### src/rtl/dmem_arb_pkg.sv
// Shared types and constants for the data-memory arbiter.
// The grant encoding doubles as the read-return tag.
package dmem_arb_pkg;

  typedef enum logic [1:0] {
    GNT_NONE = 2'd0,
    GNT_CPU  = 2'd1,
    GNT_AUX  = 2'd2
  } grantT;

  localparam logic [3:0] IO_BASE_NIB_DEFAULT = 4'hF;
  localparam int         STARVE_CNT_W        = 4;

endpackage

### src/rtl/dmem_arb_starve.sv
// Aux starvation guard: counts consecutive denied aux cycles and raises
// forceAux once the limit is hit, holding it until aux is served.
module dmem_arb_starve
  import dmem_arb_pkg::*;
#(
  parameter int STARVE_LIMIT = 4
) (
  input  logic clk,
  input  logic reset,
  input  logic auxReq,
  input  logic auxGranted,
  output logic forceAux
);

  localparam logic [STARVE_CNT_W-1:0] LIMIT_C = STARVE_CNT_W'(STARVE_LIMIT);

  logic [STARVE_CNT_W-1:0] cntReg, cntNext;
  logic                    forceReg, forceNext;

  always_comb begin
    cntNext   = cntReg;
    forceNext = forceReg;
    if (auxGranted || !auxReq) begin
      cntNext = '0;
    end else if (cntReg != '1) begin
      cntNext = cntReg + 1'b1;
    end
    if (auxGranted) begin
      forceNext = 1'b0;
    end else if (cntNext == LIMIT_C) begin
      forceNext = 1'b1;
    end
  end

  always_ff @(posedge clk) begin
    if (reset) begin
      cntReg   <= '0;
      forceReg <= 1'b0;
    end else begin
      cntReg   <= cntNext;
      forceReg <= forceNext;
    end
  end

  assign forceAux = forceReg;

endmodule

### src/rtl/dmem_arbiter.sv
// Shares one data-memory/MMIO port between the CPU and an aux master.
// Optional starvation guard for aux is built when DMEM_ARB_STARVE_EN is defined.
module dmem_arbiter
  import dmem_arb_pkg::*;
#(
  parameter int         DBITS        = 32,
  parameter int         STARVE_LIMIT = 4,
  parameter logic [3:0] IO_BASE_NIB  = IO_BASE_NIB_DEFAULT
) (
  input  logic             clk,
  input  logic             reset,
  input  logic             cpu_req,
  input  logic             cpu_we,
  input  logic [DBITS-1:0] cpu_addr,
  input  logic [DBITS-1:0] cpu_wdata,
  output logic             cpu_stall,
  output logic [DBITS-1:0] cpu_rdata,
  output logic             cpu_rvalid,
  input  logic             aux_req,
  input  logic             aux_we,
  input  logic [DBITS-1:0] aux_addr,
  input  logic [DBITS-1:0] aux_wdata,
  output logic             aux_gnt,
  output logic [DBITS-1:0] aux_rdata,
  output logic             aux_rvalid,
  output logic             aux_err,
  output logic             mem_we,
  output logic [DBITS-1:0] mem_addr,
  output logic [DBITS-1:0] mem_wdata,
  input  logic [DBITS-1:0] mem_rdata
);

  grantT grant;
  grantT rdTagReg, rdTagNext;
  logic  forceAux;
  logic  auxGranted;
  logic  grantedWe;
  logic  drop;

  assign auxGranted = (grant == GNT_AUX);

`ifdef DMEM_ARB_STARVE_EN
  dmem_arb_starve #(
    .STARVE_LIMIT(STARVE_LIMIT)
  ) uStarve (
    .clk       (clk),
    .reset     (reset),
    .auxReq    (aux_req),
    .auxGranted(auxGranted),
    .forceAux  (forceAux)
  );
`else
  // Strict CPU priority; the limit parameter only matters with the guard built.
  assign forceAux = 1'b0 & (STARVE_LIMIT == 0);
`endif

  always_comb begin
    grant = GNT_NONE;
    if (aux_req && (forceAux || !cpu_req)) begin
      grant = GNT_AUX;
    end else if (cpu_req) begin
      grant = GNT_CPU;
    end
  end

  always_comb begin
    grantedWe = 1'b0;
    mem_addr  = '0;
    mem_wdata = '0;
    case (grant)
      GNT_CPU: begin
        grantedWe = cpu_we;
        mem_addr  = cpu_addr;
        mem_wdata = cpu_wdata;
      end
      GNT_AUX: begin
        grantedWe = aux_we;
        mem_addr  = aux_addr;
        mem_wdata = aux_wdata;
      end
      default: ;
    endcase
  end

  // Aux may read I/O registers but never write them.
  assign drop      = auxGranted && aux_we && (aux_addr[DBITS-1 -: 4] == IO_BASE_NIB);
  assign mem_we    = grantedWe && !drop;
  assign aux_err   = drop;
  assign cpu_stall = cpu_req && (grant != GNT_CPU);
  assign aux_gnt   = aux_req && auxGranted;

  assign rdTagNext = (grant != GNT_NONE && !grantedWe) ? grant : GNT_NONE;

  always_ff @(posedge clk) begin
    if (reset) begin
      rdTagReg <= GNT_NONE;
    end else begin
      rdTagReg <= rdTagNext;
    end
  end

  assign cpu_rvalid = (rdTagReg == GNT_CPU);
  assign aux_rvalid = (rdTagReg == GNT_AUX);
  assign cpu_rdata  = cpu_rvalid ? mem_rdata : '0;
  assign aux_rdata  = aux_rvalid ? mem_rdata : '0;

endmodule
### config.mk
export PLATFORM = asap7
export DESIGN_NAME = dmem_arbiter
export DESIGN_NICKNAME = d
export VERILOG_FILES = /design/src/rtl/dmem_arb_pkg.sv /design/src/rtl/dmem_arb_starve.sv /design/src/rtl/dmem_arbiter.sv
export SDC_FILE = /design/constraint.sdc
export NUM_CORES = 1
export LEC_CHECK = 0
export BUFFER_PORTS_ARGS = -buffer_cell BUFx2_ASAP7_75t_R
export CAP_MARGIN = 30
export CORE_AREA = 1 1 9.4 9.6
export CORNER = WC
export DETAILED_ROUTE_END_ITERATION = 10
export DIE_AREA = 0 0 10.4 10.6
export PLACE_DENSITY = 0.82
export SYNTH_ARGS = -nofsm -noshare
export SYNTH_HDL_FRONTEND = slang
export SYNTH_HIERARCHICAL = 1
export SYNTH_MINIMUM_KEEP_SIZE = 0
export SYNTH_SLANG_ARGS = --single-unit
### constraint.sdc
# times in ps, capacitances in fF
create_clock -name clk -period 635 [get_ports clk]
set_input_delay 63.5 -clock clk [delete_from_list [all_inputs] [get_ports clk]]
set_output_delay 63.5 -clock clk [all_outputs]
set_load 2 [all_outputs]
==> results of run 1 <==
-- path summary, 6_finish.rpt --
check	start	end	slack [ps]	depth (start not counted)
max	cpu_req	mem_addr[14]	207	4
min	cpu_we	rdTagReg[0]	50	3
-- kinds of logic after synthesis --
family                 after synthesis  synth area share, %
AOI/OAI and AO/OA                   66                47.67
buffers and inverters               34                15.61
DFF                                  2                3.060
other                                1               0.2295
and+or+nand+nor                     72                33.44
-- critical path: cells and delay by family --
kind,cells,cell delay (ps)
buf+inv,3,212
compound gates,1,65
-- area by class of cell --
class | instances | area, um2 | share of cell area (%)
Tie cell | 1 | 0.04374 | 0.1082
Multi-Input combinational cell | 138 | 15.45 | 38.24
Tap cell | 62 | 1.808 | 4.473
Inverter | 6 | 0.2916 | 0.7215
Timing Repair Buffer | 302 | 22.02 | 54.47
Sequential cell | 2 | 0.5832 | 1.443
Clock buffer | 3 | 0.2187 | 0.5411
-- power by group --
group          internal [mW]  leakage (nW)  switching (mW)
sequential           0.00308          5.31       0.0000533
clock                0.00367          2.83         0.00163
combinational         0.0253           536          0.0193
-- per-layer routing --
layer | up-vias | routed length, um | global-route usage [%] | part of all wire, %
M7 | - | 0 | 0 | 0
M6 | 0 | 0 | 0 | 0
M5 | 0 | 117 | 6.467 | 11
M4 | 126 | 217 | 8.781 | 20
M3 | 373 | 420 | 18.80 | 39
M2 | 1485 | 326 | 20.64 | 30
M1 | 1243 | - | - | -
-- Yosys cell counts, drive strengths merged --
master / n / area (um2)
NAND2: 1 / 0.08748
AND3: 67 / 5.861
BUF: 28 / 2.683
AND4: 1 / 0.1021
AOI211: 1 / 0.1750
AND2: 3 / 0.3208
TIELO: 1 / 0.04374
AO21: 1 / 0.08748
INV: 6 / 0.2916
AO22: 64 / 8.821
DFFHQN: 2 / 0.5832
==> flow_metrics.env, run 1 <==
export IMPL_p_per_area_nw_per_um2=1324
export IMPL_final_cell_mix="BUFx2 (305), AND3x1 (67), AO22x1 (35)"
export IMPL_ctsHtreeMaxLevel=1
export IMPL_start_util_pct=27.20
export IMPL_ant_nets=0
export IMPL_vias_per_cell=6.278
export IMPL_ys_types=17
export IMPL_slew_violations=0
export IMPL_timing_critical_path_mode_cell="BUFx2"
export IMPL_cp_max_fo=51
export IMPL_reg_top3="rdTagReg x2"
export IMPL_hold_buffers=0
export IMPL_largest_reg_flops=2
export IMPL_outcome="finished clean"
export IMPL_post_place_ws_ps=215.2
export IMPL_yosysWarnings=32
export IMPL_place_congestion=0.6435
export IMPL_period_needed_ps=427.7
export IMPL_min_delay_path_class="in2reg"
export IMPL_avgRoutedWirePerCell_um=2.105
export IMPL_max_freq_mhz=2338
export IMPL_tns_ps=0
export IMPL_final_cells=514
export IMPL_synth_nets=341
export IMPL_routed_wl_um=1082
export IMPL_power_total_mw=0.05351
export IMPL_grt_max_degree=68
export IMPL_peakVddDrop_uv=390.6
export IMPL_hold_violations=0
export IMPL_dieArea_um2=110.2
export IMPL_cts_tree="built"
export IMPL_cts_root_buffer="BUFx2"
export IMPL_vias=3227
export IMPL_die_h_um=10.60
export IMPL_slew_headroom_pct=29.42
export IMPL_final_common_cell="BUFx2"
export IMPL_cts_resized=0
export IMPL_fin_crit_sh_pct=67.35
export IMPL_cts_made_buffers=3
export IMPL_rsz0062_at_grt="false"
export IMPL_tightest_slew_ps=225.9
export IMPL_place_area_um2=40.20
export IMPL_cts_sinks=2
export IMPL_drt_pre_antenna_iters=4
export IMPL_regMostFlops="rdTagReg"
export IMPL_drt_iter0_drc=140
export IMPL_crit_required_ps=572
export IMPL_holdWs_ps=49.55
export IMPL_synth_area_um2=19.06
export IMPL_fp_row_count=31
export IMPL_synthCells=175
export IMPL_antenna_cells=0
export IMPL_syn_to_final_growth_pct=112.1
export IMPL_nets=620
export IMPL_io_buffers=298
export IMPL_synth_seq_cells=2
export IMPL_core_area_um2=70.06
export IMPL_cp_slowest_cell="BUFx2"
export IMPL_track_usage_pct=10.99
export IMPL_final_area_um2=40.42
export IMPL_dp_hpwl_um=935.1
export IMPL_n_fill_cell=389
export IMPL_critPathArrivalTime_ps=364
export IMPL_setup_ws_ps=207.3
export IMPL_die_w_um=10.40
export IMPL_p_leak_nw=543.7
export IMPL_placed_cells=511
export IMPL_path_class="in2out"
export IMPL_cap_violations=0
export IMPL_grt_first_pass_wirelength_um=1580
export IMPL_postSynthAreaPerCell_um2=0.1089
export IMPL_ys_seq_area_share_pct=3.060
export IMPL_clockBufferDepth=2
export IMPL_ios=300
export IMPL_cp_start_kind="input pin"
export IMPL_grt_pass1_vias=3132
export IMPL_drc=0
export IMPL_clk_pin_slew_worst_paths_ps=11
export IMPL_drive_gt1_share_pct=75.00
export IMPL_fin_util_pct=57.69
export IMPL_cts_setup_buffers=0
export IMPL_path_cells="BUFx2 -> BUFx2 -> AO22x2 -> BUFx2"
export IMPL_cp_end_kind="output port"
export IMPL_setup_violations_final=0
export IMPL_grt_overflow_total=0
export IMPL_cp_slowest_stage_delay_ps=124
Power figures use the tool's default switching activity.
==> inputs of run 2 (changes only) <==
- CORE_AREA: 1 1 9.4 9.6 -> unset
- CORE_ASPECT_RATIO: unset -> 0.9
- CORE_MARGIN: unset -> 1
- CORE_UTILIZATION: unset -> 25
- DIE_AREA: 0 0 10.4 10.6 -> unset
- PLACE_DENSITY: 0.82 -> 0.79
- clock period: 635 -> 375 ps (I/O delays scaled with it)
==> run 2 against run 1 <==
Largest cell class unchanged. Clock power up 67%. Largest power group unchanged. Global-route usage is 0.40 points lower. Via count increased by 1.5%. Power rose by 69%. Worst hold slack lost 25 ps. Die area grew 4.5%.
==> flow_metrics.env, run 2 (same netlist as run 1, synthesis figures left out) <==
export IMPL_drive_gt1_share_pct=75.00
export IMPL_drc=0
export IMPL_slew_violations=0
export IMPL_setup_violations_final=0
export IMPL_antenna_cells=0
export IMPL_cts_root_buffer="BUFx2"
export IMPL_largest_reg_flops=2
export IMPL_cts_made_buffers=3
export IMPL_final_area_um2=40.43
export IMPL_cp_end_kind="output port"
export IMPL_syn_to_final_growth_pct=112.2
export IMPL_grt_first_pass_wirelength_um=1590
export IMPL_post_place_ws_ps=70.82
export IMPL_hold_start="cpu_we"
export IMPL_hold_buffers=0
export IMPL_drt_iter0_drc=79
export IMPL_cts_resized=0
export IMPL_sw_frac_of_total_pct=39.43
export IMPL_dp_hpwl_um=939.4
export IMPL_rsz0062_at_grt="false"
export IMPL_critPathArrivalTime_ps=323
export IMPL_peakVddDrop_uv=453.2
export IMPL_reg_top3="rdTagReg x2"
export IMPL_dieArea_um2=115.2
export IMPL_hold_violations=0
export IMPL_vias=3274
export IMPL_ant_nets=0
export IMPL_cp_max_fo=33
export IMPL_setup_ws_ps=14.84
export IMPL_path_class="reg2out"
export IMPL_p_sw_mw=0.03570
export IMPL_comb_power_share_pct=84.4
export IMPL_wl_m2_um=283
export IMPL_die_w_um=11.20
export IMPL_min_delay_path_class="in2reg"
export IMPL_cts_tree="built"
export IMPL_final_cells=512
export IMPL_internal_power_mw=0.05429
export IMPL_place_congestion=0.6495
export IMPL_ctsHtreeMaxLevel=1
export IMPL_final_cell_mix="BUFx2 (302), AND3x1 (67), AO22x1 (35)"
export IMPL_seqPwrFrac_pct=5.9
export IMPL_cp_start_kind="flop"
export IMPL_grt_overflow_total=0
export IMPL_regMostFlops="rdTagReg"
export IMPL_fin_util_pct=54.69
export IMPL_hold_depth=3
export IMPL_track_usage_pct=10.59
export IMPL_grt_pass1_vias=3230
export IMPL_nets=620
export IMPL_ios=300
export IMPL_p_per_area_nw_per_um2=2239
export IMPL_routed_wl_m4_um=257
export IMPL_tightest_slew_ps=172.0
export IMPL_die_h_um=10.28
export IMPL_fp_row_count=30
export IMPL_final_common_cell="BUFx2"
export IMPL_core_area_um2=73.92
export IMPL_clockBufferDepth=2
export IMPL_pwr_share_clk_pct=9.8
export IMPL_routed_wl_um=1079
export IMPL_clk_pin_slew_worst_paths_ps=11
export IMPL_p_leak_nw=546.4
export IMPL_crit_required_ps=338
export IMPL_fin_crit_sh_pct=96.04
export IMPL_slew_headroom_pct=46.24
export IMPL_start_util_pct=25.78
export IMPL_hold_end="rdTagReg[0]"
export IMPL_period_needed_ps=360.2
export IMPL_io_buffers=298
export IMPL_place_area_um2=40.21
export IMPL_cap_violations=0
export IMPL_grt_max_degree=68
export IMPL_tns_ps=0
export IMPL_vias_per_cell=6.395
export IMPL_cts_setup_buffers=0
export IMPL_drt_pre_antenna_iters=3
export IMPL_cts_sinks=2
export IMPL_max_freq_mhz=2777
export IMPL_avgRoutedWirePerCell_um=2.107
export IMPL_placed_cells=509
export IMPL_m3_wirelength_um=413
export IMPL_outcome="finished clean"
run 2: power by group through the flow:
stage                     clock network [mW]  logic, mW  registers, mW
after CTS                            0.00903     0.0766        0.00531
after global placement                     0     0.0758        0.00540
final                                0.00885     0.0764        0.00531
after global routing                 0.00921     0.0797        0.00532
after floorplan                            0     0.0357        0.00547
after detailed placement                   0     0.0764        0.00540
run 2: through the flow:
step                      power [mW]  hold WS (ps)
after global routing         0.09426         26.34
after global placement       0.08123         76.14
after detailed placement     0.08178         76.27
after floorplan              0.04114         46.40
after CTS                    0.09092         24.53
final                        0.09054         25.02
run 2: critical path, cell delays in order, from the launching register on:
cell and delay [ps]:
DFFHQNx1 82, INVx2 86, AND3x1 65, BUFx2 34
run 2: layer usage:
metal / up-vias / global-route usage, % / part of all wire, %
M1: 1243 / - / -
M4: 148 / 10.88 / 24
M5: 0 / 7.341 / 11
M6: 0 / 0 / 0
M2: 1494 / 17.33 / 26
M3: 389 / 17.64 / 38
M7: - / 0 / 0
run 2: cell type report:
| class | instances | area [um2] |
|---|---|---|
| Fill cell | 415 | 33.49 |
| Timing Repair Buffer | 302 | 22.09 |
| Multi-Input combinational cell | 138 | 15.45 |
| Tap cell | 60 | 1.750 |
| Sequential cell | 2 | 0.5832 |
| Inverter | 6 | 0.2916 |
| Clock buffer | 3 | 0.2187 |
| Tie cell | 1 | 0.04374 |
run 2: worst max-delay path by stage:
stage               cells past startpoint            end   startpoint
finish                                  3  aux_rdata[10]  rdTagReg[1]
global route                            3  aux_rdata[16]  rdTagReg[1]
CTS                                     3  aux_rdata[10]  rdTagReg[1]
detailed placement                      3  aux_rdata[10]  rdTagReg[1]
global placement                        3  aux_rdata[10]  rdTagReg[1]
floorplan                               3  cpu_rdata[10]  rdTagReg[0]
==> inputs of run 3 (changes only) <==
- ABC_AREA: unset -> 1
- CORE_UTILIZATION: 25 -> 26
- PLACE_DENSITY: 0.79 -> 0.8
==> run 3 against run 2 <==
Critical path type unchanged. Combinational power is 8.2% higher. Critical path depth unchanged. Routed wire length rose by 5.9%. Worst hold slack gained 9.6 ps. Flip-flop and latch count unchanged. Final area is 3.4% higher. Highest routed layer unchanged. Synthesized cell count up 1.7%. Utilization rose by 1.2 points. Non-clock buffer count increased by 4. Critical endpoint is now cpu_rdata[27]. Power is 7.4% higher.
==> flow_metrics.env, run 3 <==
export IMPL_outcome="finished clean"
export IMPL_ys_top_cells_by_count="AND3x1 (64), AO22x2 (50), BUFx2 (17)"
export IMPL_drc=0
export IMPL_die_h_um=10.36
export IMPL_routed_wl_m4_um=256
export IMPL_io_buffers=298
export IMPL_hold_buffers=0
export IMPL_fin_crit_sh_pct=91.79
export IMPL_p_leak_nw=581.6
export IMPL_synth_ff_type="DFFHQNx1"
export IMPL_rsz0062_at_grt="false"
export IMPL_drt_iter0_drc=84
export IMPL_avgRoutedWirePerCell_um=2.198
export IMPL_clockBufferDepth=2
export IMPL_drive_gt1_share_pct=79.13
export IMPL_tns_ps=0
export IMPL_synth_nets=344
export IMPL_p_per_area_nw_per_um2=2328
export IMPL_nets=628
export IMPL_fp_row_count=30
export IMPL_final_cell_mix="BUFx2 (302), AND3x1 (64), AO22x2 (50)"
export IMPL_vias=3374
export IMPL_ctsHtreeMaxLevel=1
export IMPL_yosys_area_top_type="AO22x2"
export IMPL_peakVddDrop_uv=619.6
export IMPL_vias_per_cell=6.488
export IMPL_yosysWarnings=32
export IMPL_syn_to_final_growth_pct=106.9
export IMPL_antenna_cells=0
export IMPL_postSynthAreaPerCell_um2=0.1134
export IMPL_cp_startpoint="rdTagReg[1]"
export IMPL_hold_violations=0
export IMPL_cts_root_buffer="BUFx2"
export IMPL_crit_required_ps=338
export IMPL_routed_wl_um=1143
export IMPL_drt_pre_antenna_iters=4
export IMPL_power_total_mw=0.09726
export IMPL_dp_hpwl_um=1011
export IMPL_post_place_ws_ps=57.75
export IMPL_cp_start_kind="flop"
export IMPL_path_class="reg2out"
export IMPL_synth_seq_cells=2
export IMPL_start_util_pct=27.00
export IMPL_track_usage_pct=11.10
export IMPL_netlist_area_leader_share_pct=36.10
export IMPL_clk_pin_slew_worst_paths_ps=12
export IMPL_dieArea_um2=117.0
export IMPL_cp_endpoint="cpu_rdata[27]"
export IMPL_place_area_um2=41.54
export IMPL_setup_ws_ps=30.79
export IMPL_ant_nets=0
export IMPL_grt_pass1_vias=3326
export IMPL_cts_made_buffers=3
export IMPL_largest_reg_flops=2
export IMPL_cts_sinks=2
export IMPL_cap_violations=0
export IMPL_cp_max_fo=33
export IMPL_final_cells=520
export IMPL_synth_area_um2=20.19
export IMPL_ys_seq_area_share_pct=2.888
export IMPL_die_w_um=11.29
export IMPL_synthCells=178
export IMPL_synth_async_reset_ratio_pct=0
export IMPL_regMostFlops="rdTagReg"
export IMPL_place_congestion=0.6513
export IMPL_yosysMostFrequentCell="AND3x1"
export IMPL_core_area_um2=74.80
export IMPL_reg_top3="rdTagReg x2"
export IMPL_final_common_cell="BUFx2"
export IMPL_min_delay_path_class="in2reg"
export IMPL_critPathArrivalTime_ps=307
export IMPL_grt_overflow_total=0
export IMPL_slew_headroom_pct=32.52
export IMPL_wl_m2_um=284
export IMPL_ys_types=20
export IMPL_cts_tree="built"
export IMPL_m3_wirelength_um=445
export IMPL_synth_area_leaders="AO22x2 (36%), AND3x1 (28%), AO22x1 (9.1%)"
export IMPL_setup_violations_final=0
export IMPL_grt_first_pass_wirelength_um=1660
export IMPL_final_area_um2=41.79
export IMPL_placed_cells=517
export IMPL_tightest_slew_ps=215.9
export IMPL_ios=300
export IMPL_grt_max_degree=64
export IMPL_period_needed_ps=344.2
export IMPL_cp_end_kind="output port"
export IMPL_max_freq_mhz=2905
export IMPL_slew_violations=0
[run 3: cell count changes in the layout (fill, tap and decap cells not counted), moves of 2 or more]
cell     previous run  this run
AOI21x1             0         2
BUFx6f              0         3
NOR3x1              0         2
AO22x1             35        14
AO22x2             29        50
AND3x1             67        64
NOR2x1              0         3
[run 3: stage by stage]
stage / util (%) / hold WS (ps)
after CTS: 55.83 / 34.86
after global placement: 55.54 / 87.99
after global routing: 55.87 / 38.24
after floorplan: - / 58.72
final: 55.87 / 34.62
after detailed placement: 55.54 / 87.59
[run 3: final cells by class]
class	count	area, um2
Clock buffer	3	0.2187
Fill cell	394	33.01
Inverter	6	0.3208
Multi-Input combinational cell	142	16.26
Sequential cell	2	0.5832
Tap cell	60	1.750
Tie cell	1	0.04374
Timing Repair Buffer	306	22.61
[run 3: worst min path at each step]
stage / slack (ps) / from / cells after the start / endpoint
6_report: 35 / cpu_we / 4 / rdTagReg[0]
5_1_grt: 38 / cpu_we / 4 / rdTagReg[0]
4_1_cts: 35 / cpu_we / 4 / rdTagReg[1]
3_5_place_dp: 88 / cpu_we / 4 / rdTagReg[1]
3_3_place_gp: 88 / cpu_we / 4 / rdTagReg[1]
2_1_floorplan: 59 / cpu_req / 2 / rdTagReg[0]
[run 3: logic make-up after synthesis]
logic type	after synthesis	share of synthesized area, %
AND/OR/NAND/NOR	74	33.14
AO/OA/AOI/OAI	68	47.36
buffers and inverters	33	16.39
flip-flops	2	2.888
other	1	0.2166
[run 3: timing repair]
action,CTS,global route
resized for setup,0,2
setup buffers,0,0
endpoints found under the hold margin,0,0
endpoints found under the setup margin,0,65
[run 3: per-layer routing]
layer  up-vias  GRT usage, %  share of wire, %
M7           -             0                 0
M6           0             0                 0
M5           0         8.572                14
M4         180         10.53                22
M3         404         19.03                39
M2        1527         17.56                25
M1        1263             -                 -
[run 3: worst max-delay path, stage by stage, from the launching register on]
cell and delay (ps):
DFFHQNx1 83, BUFx3 76, AND3x1 55, BUFx2 34
[run 3: power by group]
part	switching [mW]	leakage, nW	total (mW)	internal [mW]
clock network	0.00286	2.83	0.00907	0.00622
registers	0.000152	5.30	0.00545	0.00529
logic	0.0361	574	0.0827	0.0461
